<file path="src/rtl/control_pkg.sv">
// control_pkg: state, opcode and datapath select encodings for the Mary/Shelley control unit.
package control_pkg;
  typedef enum logic [1:0] {FETCH, DECODE, EXECUTE, WRITEBACK} state_t;
  localparam logic [4:0] OP_APUT = 5'd0;
  localparam logic [4:0] OP_SPUT = 5'd1;
  localparam logic [4:0] OP_AADD = 5'd2;
  localparam logic [4:0] OP_ASUB = 5'd3;
  localparam logic [4:0] OP_SPEK = 5'd4;
  localparam logic [4:0] OP_SPOP = 5'd5;
  localparam logic [3:0] ALU_ADD = 4'b0010;
  localparam logic [3:0] ALU_SUB = 4'b0011;
  localparam logic [1:0] MARY_MEM = 2'b00;
  localparam logic [1:0] MARY_ALU = 2'b01;
  localparam logic [1:0] MARY_IMM = 2'b11;
  localparam logic [1:0] SHEL_MEM = 2'b00;
  localparam logic [1:0] SHEL_IMM = 2'b01;
  localparam logic [1:0] SP_DEC = 2'b01;
  localparam logic [1:0] SP_INC = 2'b10;
  localparam logic [2:0] MEM_PC = 3'b000;
  localparam logic [2:0] MEM_PUSH = 3'b100;
  localparam logic [2:0] MEM_PEEK = 3'b101;
  localparam logic [2:0] MEM_POP = 3'b110;
  localparam logic [2:0] PC_INC = 3'b000;
  localparam logic [2:0] MSRC_MARY = 3'b000;
  localparam logic [2:0] MSRC_SHELLEY = 3'b001;
endpackage

</file>
<file path="src/rtl/control_unit.sv">
// control_unit: multicycle FETCH/DECODE/EXECUTE/WRITEBACK controller with Mealy datapath controls.
import control_pkg::*;

module control_unit (
  input  logic       CLK,
  input  logic       Reset,
  input  logic [4:0] OPCODE,
  input  logic       flagbit,
  output logic       MemRead,
  output logic       MemWrite,
  output logic [2:0] MemSrc,
  output logic       RegWrite,
  output logic       MaryWrite,
  output logic       ShelleyWrite,
  output logic       CompWrite,
  output logic       RAWrite,
  output logic       PCWrite,
  output logic       SPWrite,
  output logic [1:0] MarySrc,
  output logic [1:0] ShelleySrc,
  output logic       RASrc,
  output logic [2:0] PCSrc,
  output logic [1:0] SPSrc,
  output logic       RegDst,
  output logic [2:0] MemDst,
  output logic       RegData,
  output logic       SrcA,
  output logic       SrcB,
  output logic [3:0] ALUOP
);
  state_t r_state;
  logic   w_long;

  assign w_long = OPCODE inside {OP_AADD, OP_ASUB, OP_SPEK, OP_SPOP};

  always_ff @(posedge CLK) begin
    if (!Reset) r_state <= FETCH;
    else case (r_state)
      FETCH:   r_state <= DECODE;
      DECODE:  r_state <= EXECUTE;
      EXECUTE: r_state <= w_long ? WRITEBACK : FETCH;
      default: r_state <= FETCH;
    endcase
  end

  // Outputs are forced to 0 while Reset is held low, independent of the state register.
  always_comb begin
    MemRead = 1'b0;
    MemWrite = 1'b0;
    MemSrc = MSRC_MARY;
    RegWrite = 1'b0;
    MaryWrite = 1'b0;
    ShelleyWrite = 1'b0;
    CompWrite = 1'b0;
    RAWrite = 1'b0;
    PCWrite = 1'b0;
    SPWrite = 1'b0;
    MarySrc = 2'b00;
    ShelleySrc = 2'b00;
    RASrc = 1'b0;
    PCSrc = PC_INC;
    SPSrc = 2'b00;
    RegDst = 1'b0;
    MemDst = MEM_PC;
    RegData = 1'b0;
    SrcA = 1'b0;
    SrcB = 1'b0;
    ALUOP = 4'b0000;
    if (Reset) case (r_state)
      FETCH: begin
        MemRead = 1'b1;
        RegWrite = 1'b1;
        PCWrite = 1'b1;
      end
      EXECUTE: case (OPCODE)
        OP_APUT: begin
          MaryWrite = !flagbit;
          MarySrc = flagbit ? 2'b00 : MARY_IMM;
          ShelleyWrite = flagbit;
          ShelleySrc = flagbit ? SHEL_IMM : 2'b00;
        end
        OP_SPUT: begin
          MemWrite = 1'b1;
          MemDst = MEM_PUSH;
          MemSrc = flagbit ? MSRC_SHELLEY : MSRC_MARY;
          SPWrite = 1'b1;
          SPSrc = SP_DEC;
        end
        OP_AADD, OP_ASUB: begin
          SrcB = !flagbit;
          ALUOP = (OPCODE == OP_AADD) ? ALU_ADD : ALU_SUB;
        end
        OP_SPEK, OP_SPOP: begin
          MemRead = 1'b1;
          MemDst = (OPCODE == OP_SPEK) ? MEM_PEEK : MEM_POP;
        end
        default: ;
      endcase
      WRITEBACK: case (OPCODE)
        OP_AADD, OP_ASUB: begin
          MaryWrite = 1'b1;
          MarySrc = MARY_ALU;
        end
        OP_SPEK, OP_SPOP: begin
          MaryWrite = !flagbit;
          MarySrc = MARY_MEM;
          ShelleyWrite = flagbit;
          ShelleySrc = SHEL_MEM;
          SPWrite = (OPCODE == OP_SPOP);
          SPSrc = (OPCODE == OP_SPOP) ? SP_INC : 2'b00;
        end
        default: ;
      endcase
      default: ;
    endcase
  end
endmodule

</file>
<file path="config.mk">
export PLATFORM = ihp-sg13g2
export DESIGN_NAME = control_unit
export DESIGN_NICKNAME = d
export VERILOG_FILES = /design/src/rtl/control_pkg.sv /design/src/rtl/control_unit.sv
export SDC_FILE = /design/constraint.sdc
export NUM_CORES = 1
export LEC_CHECK = 0
export ABC_AREA = 0
export BUFFER_PORTS_ARGS = -buffer_cell sg13g2_buf_1
export CAP_MARGIN = 10
export CELL_PAD_IN_SITES_DETAIL_PLACEMENT = 0
export CELL_PAD_IN_SITES_GLOBAL_PLACEMENT = 1
export CORE_AREA = 20 20 83 86
export CTS_CLUSTER_DIAMETER = 30
export DETAILED_ROUTE_END_ITERATION = 10
export DIE_AREA = 0 0 103 106
export MAX_ROUTING_LAYER = Metal4
export PLACE_DENSITY = 0.67
export SETUP_SLACK_MARGIN = 0.1
export SLEW_MARGIN = 25
export SYNTH_ARGS = -nofsm -noshare
export SYNTH_HDL_FRONTEND = slang
export SYNTH_SLANG_ARGS = --single-unit
</file>
<file path="constraint.sdc">
create_clock -name CLK -period 0.86 [get_ports CLK]
set_input_delay 0 -clock CLK [delete_from_list [all_inputs] [get_ports CLK]]
set_output_delay 0 -clock CLK [all_outputs]
set_load 0.05 [all_outputs]
</file>
Yosys cells after proc, flatten, opt, wreduce, memory -nomap -nowiden
Index checks and enable logic that the tools add are counted.
- bits in read-only memories: 0
- register bits after elaboration: 2
- memories kept: 0
- logic and storage cells: 65
- bits in latches: 0
- memory bits (writable): 0
- equal/unequal tests: 8
- shift operators: 0
- divide/modulo/power cells: 0
- order comparisons: 0
- mux-type cells: 50
- multiply operators: 0
- reduce and logical (&&, ||, !) cells: 6
- add/sub/neg operators: 0
- bitwise gates (word level): 0
- operators with widths (operator ; count):
    1-bit 2-to-1 mux ; 28
    2-bit 2-to-1 mux ; 11
    5-bit by 2-bit == test with 1-bit output, second input constant ; 2
    5-bit by 3-bit == test with 1-bit output, second input constant ; 2
    1-bit case mux with 2 select lines ; 5
    2-bit case mux with 2 select lines ; 2
    3-bit 2-to-1 mux ; 2
    2-bit case mux with 3 select lines ; 1
    3-bit case mux with 2 select lines ; 1
    5-bit by 1-bit == test with 1-bit output, second input constant ; 1
    5-bit zero test ; 1
    2-bit == test, second input constant ; 2
    4-bit nonzero test ; 1
    2-bit OR reduction ; 2
    2-bit by 1-bit == test with 1-bit output, second input constant ; 1
    2-bit zero test ; 1
    1-bit zero test ; 1

Depth between registers and ports, before layout
Gate-level depths: netlist of the first run.
- depth after elaboration: 5
- depth in mapped cells: 4

Worst setup path before layout of the first run
No wires, ideal clock.
- path kind: reg-to-output
- start point: reg r_state[1]
- end point: out MemDst[2]
- arrival time: 1198 ps
- required time: 860 ps
- slack: -338 ps
- buffers on the path: 0
- stages on the path, launching flop included: 5
- cells stage by stage: dfrbpq_1 nand2_1 or4_2 nor2_1 or2_1
- cells in the longest elaborated chain, start to end: 3
- RTL lines (what ; RTL line ; source):
    from (decl) ; control_unit.sv:31 ; state_t r_state;
    from (signal assigned) ; control_unit.sv:41 ; EXECUTE: r_state <= w_long ? WRITEBACK : FETCH;
    2-bit == test ; control_unit.sv:69 ; if (Reset) case (r_state)
    3-bit 2-to-1 mux (2 in series) ; control_unit.sv:69 ;
    to (decl) ; control_unit.sv:25 ; output logic [2:0] MemDst,
Every way passes these cells.

Worst setup path after layout of the first run
- start point: reg r_state[1]
- end point: out ALUOP[1]
- cells in the longest elaborated chain, start to end: 3
- RTL lines (what ; RTL line ; source):
    2-bit == test ; control_unit.sv:69 ;
    2-bit 2-to-1 mux (2 in series) ; control_unit.sv:69 ;
    to (decl) ; control_unit.sv:29 ; output logic [3:0] ALUOP
Every way passes these cells.

==> impl_summary.txt, run 1 <==
----------------------------------------------------
[Drt]
  Length of routed Metal3 wiring ... 1.02 mm
  Wire length on Metal2 ... 1.48 mm
  DRC violation total after the first TritonRoute iteration ... 19
  Average wire length per cell after detail routing ... 23.8 um
  Number of nets still failing antenna checks after routing ... 0
  Routed via count ... 464
  DRC violation count after routing ... 0
  Avg Vias per Cell ... 4.42
  Total wirelength of the detailed-routed design ... 2.50 mm
  Metal4 wire length ... 0 um
  First-pass iteration count of the detailed router ... 4

[STA]
  Transition at the pin with the smallest max-transition slack ... 170 ps
  Max-slew violation count ... 0
  Highest Clock Rate ... 1060 MHz
  RSZ-0062 raised after global routing ... yes
  Number of failing setup endpoints in the final timing report ... 13
  Number of max-fanout violations in the final report ... 0
  Worst clock skew ... 0.128 ps
  Post-route clock period utilization ... 109%
  Count of final hold-check violations ... 0
  Worst rel slew slack ... 93.2%
  Fin crit period ... 941 ps
  Post-layout worst setup margin ... -80.6 ps

[Critical path]
  Element type at the critical path start ... flip-flop
  Kind of critical path ... reg -> out
  Endpoint kind of the worst setup timing path ... primary output
  Combined buffer and inverter count along the critical path ... 2
  Slowest cell on the critical path ... sg13g2_or4_2
  Ordered cell list for the critical path ... nand2_2, or4_2, buf_1, nor2_2, buf_8
  Maximum fanout encountered on the critical timing path ... 5
  Data arrival time of the critical path ... 940 ps
  Category of cells accounting for the largest share of critical-path delay ... simple AND/OR/NAND/NOR gates
  Required time of the critical path ... 860 ps
  Critical Path Max Stage Delay ... 260 ps

[Outcome]
  Result of the run ... complete, but fails checks
  Failing checks ... setup timing

[Clocking]
  Maximum buffer depth of the clock tree ... 2
  Number of buffers inserted by hold repair at cts ... 0
  H-tree depth ... 1
  Reg clk slew, reported paths ... 20 ps
  Root cell of the clock tree ... sg13g2_buf_2
  TritonCTS clock tree ... built
  Clock sink count ... 2
  CTS buffer count ... 3
  Worst-skew pair later-pin latency ... 120 ps

[Power and ir drop]
  Largest vdd supply drop ... 2330 uV
  Relative contribution of the clock network to total power ... 21.4%
  Part of the total power dissipated in sequential elements ... 32.2%
  Combinational group share of total power ... 46.4%
  Reported net switching power ... 177 uW
  Leak ... 163 nW
  Int Pwr ... 272 uW
  Switching part of the total ... 39.5%
  Total chip power ... 449 uW
  Pwr Density ... 329 nW/um2

[Final layout]
  Ratio of cells with drive above 1 in the final layout ... 46.7%
  Final core utilization ... 36.2%
  Layout fillers ... 259
  Total Nets Final ... 115
  Flip-flop count of the largest register after layout ... 2
  Count of inserted antenna diode cells ... 0
  Area growth from synthesis to layout ... 116%
  Top register by number of flip-flops ... r_state
  Largest registers ... r_state x2

[Floorplanning]
  Starting utilization of the core area ... 16.8%
  Overall die width ... 103 um
  Placeable core area ... 3770 um2
  Die extent in y ... 106 um
  Total die area ... 10900 um2
  I/O pins ... 41
  FP Rows ... 16
  Tapcells inserted ... 0

[Global route]
  Total routing usage reported by global routing ... 4.39%
  Largest net degree at the start of global routing ... 6
  Number of antenna violations at the first check in global routing ... 0
  Global-route congestion overflow total ... 0
  Global-route wire length before repair ... 3.57 mm
  Number of global-route vias before repair ... 505

[Synthesis]
  Part of the Yosys area used for sequential elements ... 15.5%
  Synthesized netlist cell count ... 62
  Library cell occupying the most area in the post-synthesis netlist ... sg13g2_buf_1
  Cell types with the largest area share after synthesis ... sg13g2_buf_1 (18%), sg13g2_dfrbpq_1 (15%), sg13g2_nor2_1 (9.2%), sg13g2_nor3_1 (5.7%), sg13g2_o21ai_1 (4.3%)
  Per-instance average area after synthesis ... 10.2 um2
  Synth warn ... 1
  Area of the mapped netlist ... 633 um2
  Number of different library cells in the post-synthesis netlist ... 27
  Yosys reg bits ... 2
  Area share of the largest cell type after synthesis ... 18.3%

[Job]
  Count of maximum capacitance violations ... 0

[Hold path]
  Min-Delay Path Class ... in -> reg

[Place]
  DP HPWL ... 2.09 mm
  Number of input and output port buffers inserted ... 26
  Final weighted congestion in routability-driven placement ... 0.697

----------------------------------------------------
-- worst min-delay path, delay by kind of cell --
family | cells | cell delay [ps]
and+or+nand+nor | 1 | 60
buffers and inverters | 1 | 100
AOI/OAI and AO/OA | 1 | 40
-- metal layers --
metal	vias to the layer above	part of all wire [%]	track usage, %
Metal1	265	-	-
Metal2	199	59	8.92
Metal3	0	41	4.28
Metal4	0	0	0
Metal5	-	0	-
-- placed cells by master (no fill, tap or decap) --
| master | Yosys | final |
|---|---|---|
| sg13g2_buf_1 | 16 | 19 |
| sg13g2_a21oi_1 | 2 | 1 |
| sg13g2_o21ai_1 | 3 | 3 |
| sg13g2_xor2_1 | 1 | 1 |
| sg13g2_nor2b_1 | 1 | 1 |
| sg13g2_or3_1 | 1 | 1 |
| sg13g2_nand2_2 | 0 | 1 |
| sg13g2_nor2_1 | 8 | 1 |
| sg13g2_nand2_1 | 3 | 2 |
| sg13g2_inv_1 | 3 | 3 |
| sg13g2_or4_1 | 1 | 1 |
| sg13g2_xnor2_1 | 1 | 1 |
| sg13g2_or4_2 | 1 | 1 |
| sg13g2_tiehi | 1 | 2 |
| sg13g2_nand3_1 | 2 | 2 |
| sg13g2_a21oi_2 | 0 | 1 |
| sg13g2_dfrbpq_2 | 0 | 2 |
| sg13g2_nor2_2 | 1 | 8 |
| sg13g2_nor4_2 | 1 | 2 |
| sg13g2_tielo | 1 | 14 |
| sg13g2_buf_8 | 0 | 20 |
| sg13g2_nand3b_1 | 1 | 1 |
| sg13g2_and2_2 | 0 | 1 |
| sg13g2_or2_2 | 1 | 2 |
| sg13g2_nand2b_1 | 2 | 2 |
| sg13g2_a21o_2 | 0 | 1 |
| sg13g2_nand4_1 | 1 | 1 |
| sg13g2_nor3_2 | 0 | 4 |
| sg13g2_buf_2 | 0 | 6 |
-- area by class of cell --
| type | count | area [um2] | share of cell area (%) |
|---|---|---|---|
| clock buffers | 3 | 27.2 | 1.99 |
| inverters | 3 | 16.3 | 1.20 |
| multi-input cells | 39 | 468 | 34.3 |
| flip-flops and latches | 2 | 102 | 7.44 |
| tie cells | 16 | 116 | 8.50 |
| repair buffers | 42 | 637 | 46.6 |
-- power by group through the flow --
| stage | sequential [mW] | clock [mW] | combinational (mW) |
|---|---|---|---|
| detailed placement | 0.145 | 0 | 0.159 |
| CTS | 0.144 | 0.0985 | 0.196 |
| global placement | 0.145 | 0 | 0.158 |
| finish | 0.145 | 0.0964 | 0.208 |
| floorplan | 0.145 | 0 | 0.129 |
| global route | 0.146 | 0.104 | 0.221 |
-- what timing repair did --
item,CTS,global route
gates resized for setup,30,2
endpoints found under the setup margin,19,19
setup buffers,6,1
pin swaps,10,5
-- synthesized netlist by cell type (all sizes together) --
library cell / count
nand2b: 2
tielo: 1
nand3b: 1
and2: 1
inv: 3
nor2b: 1
nand3: 2
o21ai: 3
or3: 1
dfrbpq: 2
nand4: 1
xor2: 1
a21oi: 2
or4: 2
xnor2: 1
nand2: 3
tiehi: 1
or2: 2
nor4: 2
a21o: 1
buf: 16
nor3: 4
nor2: 9
-- kinds of logic (layout without fill, tap and decap cells) --
group / Yosys count / count (layout) / share of synthesized area (%)
flops: 2 / 2 / 15.5
buf+inv: 19 / 48 / 20.9
xor+xnor: 2 / 2 / 4.58
simple gates: 31 / 31 / 47.6
other cells: 2 / 16 / 2.29
compound gates: 6 / 6 / 9.17
-- per-stage QoR --
step / hold slack [ps] / instance area (um2) / TNS [ps] / setup slack, ps / instances
floorplan: 69.5 / 786 / -545 / -124 / 76
global placement: 236 / 1120 / 0 / 19.9 / 95
detailed placement: 248 / 1120 / 0 / 13.2 / 95
CTS: 116 / 1340 / -746 / -105 / 104
global route: 139 / 1370 / -1520 / -158 / 105
finish: 117 / 1370 / -724 / -80.6 / 105
-- final timing paths --
path	startpoint	end	slack, ps	cells past startpoint
setup / recovery	r_state[1]	ALUOP[1]	-80	5
hold / removal	Reset	r_state[1]	120	3
setup reg to reg	r_state[1]	r_state[1]	190	3
hold reg to reg	r_state[0]	r_state[1]	340	2
Power figures use the tool's default switching activity.
==> run 2, diff against run 1 <==
RECOVER_POWER = 100   (was default)
SLEW_MARGIN = default   (was 25)
==> run 2 against run 1 <==
The flow still finishes with violations (setup timing). Die area is the same. First-iteration DRC count is 68% higher. Sequential share of layout area is 0.19 points higher. Final cell count unchanged. Cell area down 2.5%. Flip-flop and latch count stayed put. Via count increased by 2.2%. Clock power hardly changed. Clock skew about the same. Total power shrank 2.4%. Setup slack lost 2.2 ps.
==> impl_summary.txt, run 2 (synthesized netlist as in run 1, its figures left out) <==
----------------------------------------------------
[Outcome]
  Result of the run ... complete, but fails checks
  Failing checks ... setup timing

[Critical path]
  Startpoint of the worst-slack reg-to-reg timing path ... r_state[1]
  Ordered cell list for the critical path ... nand2_2, or4_2, buf_1, nor2_2, buf_8
  R2R setup slack ... 180 ps
  Element type at the critical path start ... flip-flop
  Required time of the critical path ... 860 ps
  Start point of the critical path ... r_state[1]
  Critical Path Max Stage Delay ... 260 ps
  Endpoint kind of the worst setup timing path ... primary output
  Slowest cell on the critical path ... sg13g2_or4_2
  Data arrival time of the critical path ... 940 ps
  Destination of the worst register-to-register timing path ... r_state[1]
  Crit path to ... ALUOP[1]
  Maximum fanout encountered on the critical timing path ... 5
  Register-to-Register Path Depth ... 3
  Kind of critical path ... reg -> out

[Clocking]
  Root cell of the clock tree ... sg13g2_buf_2
  H-tree depth ... 1
  Clock sink count ... 2
  Worst-skew pair later-pin latency ... 120 ps
  TritonCTS clock tree ... built
  Reg clk slew, reported paths ... 20 ps
  CTS buffer count ... 3
  Maximum buffer depth of the clock tree ... 2

[Final layout]
  Most common cell after layout, fill and taps aside ... sg13g2_buf_1
  Total Nets Final ... 115
  Count of inserted antenna diode cells ... 0
  Area growth from synthesis to layout ... 110%
  Final core utilization ... 35.3%
  Non-filler cells in the finished layout ... 105
  Top register by number of flip-flops ... r_state
  Largest registers ... r_state x2
  Ratio of cells with drive above 1 in the final layout ... 44.8%
  Flip-flop count of the largest register after layout ... 2
  Commonest cells after routing, fill and taps aside ... sg13g2_buf_1 (19), sg13g2_buf_8 (17), sg13g2_tielo (14)

[Global route]
  Number of antenna violations at the first check in global routing ... 0
  Largest net degree at the start of global routing ... 6
  Global-route wire length before repair ... 3.57 mm
  Global-route congestion overflow total ... 0
  Number of global-route vias before repair ... 505
  Total routing usage reported by global routing ... 4.39%

[STA]
  Transition at the pin with the smallest max-transition slack ... 170 ps
  Post-route clock period utilization ... 110%
  Worst rel slew slack ... 93.2%
  Number of failing setup endpoints in the final timing report ... 13
  Number of max-fanout violations in the final report ... 0
  Post-Route Setup TNS ... -748 ps
  Max-slew violation count ... 0
  Highest Clock Rate ... 1060 MHz
  Worst clock skew ... 0.120 ps
  RSZ-0062 raised after global routing ... yes
  Fin crit period ... 943 ps
  Minimum hold slack ... 115 ps
  Post-layout worst setup margin ... -82.7 ps
  Count of final hold-check violations ... 0

[Place]
  DP HPWL ... 2.09 mm
  Setup slack after placement ... 13.2 ps
  Final weighted congestion in routability-driven placement ... 0.697
  Cell count after placement ... 95
  Number of input and output port buffers inserted ... 26

[Power and ir drop]
  Largest vdd supply drop ... 2430 uV
  Pwr Density ... 329 nW/um2
  Leak ... 164 nW

[Drt]
  Total wirelength of the detailed-routed design ... 2.50 mm
  Routed via count ... 474
  DRC violation total after the first TritonRoute iteration ... 32
  Average wire length per cell after detail routing ... 23.8 um
  First-pass iteration count of the detailed router ... 4
  Avg Vias per Cell ... 4.51
  DRC violation count after routing ... 0
  Number of nets still failing antenna checks after routing ... 0

[Floorplanning]
  Total die area ... 10900 um2
  Die extent in y ... 106 um
  FP Rows ... 16
  Tapcells inserted ... 0
  Overall die width ... 103 um
  Starting utilization of the core area ... 16.8%
  Placeable core area ... 3770 um2
  I/O pins ... 41

[Hold path]
  Hold path depth ... 3
  Min-Delay Path Class ... in -> reg
  Worst hold start ... Reset

[Job]
  Count of maximum capacitance violations ... 0

----------------------------------------------------
==> run 2: final cells by class <==
type                    count  area, um2
flip-flops and latches      2        102
repair buffers             42        610
inverters                   3       16.3
clock buffers               3       27.2
tie cells                  16        116
multi-input cells          39        461
fillers                   263       2440
==> run 2: through the flow <==
step	total power [mW]	area, um2
after global routing	0.460	1330
final	0.438	1330
after floorplan	0.274	786
after global placement	0.303	1120
after CTS	0.439	1340
after detailed placement	0.304	1120
==> run 2: how the worst min path moves through the flow <==
| stage | to | slack (ps) |
|---|---|---|
| floorplan | MarySrc[1] | 70 |
| global placement | r_state[1] | 240 |
| detailed placement | r_state[1] | 250 |
| CTS | r_state[1] | 120 |
| global route | r_state[1] | 140 |
| finish | r_state[1] | 120 |
==> run 2: power breakdown <==
group | internal [mW] | switching (mW)
registers | 0.138 | 0.00698
clock network | 0.0675 | 0.0288
logic | 0.0578 | 0.139
total | 0.263 | 0.175
==> run 2: per-layer routing <==
layer   up-vias  wire, um  track usage [%]
Metal5        -         0                -
Metal4        0         0                0
Metal3        0      1020             4.28
Metal2      209      1470             8.92
Metal1      265         -                -
==> run 2: critical path, delay by kind of cell (launching register included) <==
kind,cells,cell delay [ps]
buf+inv,2,200
flops,1,210
simple gates,3,400
==> run 2: what timing repair did <==
action / CTS / global route
setup endpoints to repair: 19 / 19
cloned: 0 / 0
hold buffers: 0 / 0
resized for setup: 30 / 2
pin swaps: 10 / 5
setup buffers: 6 / 1
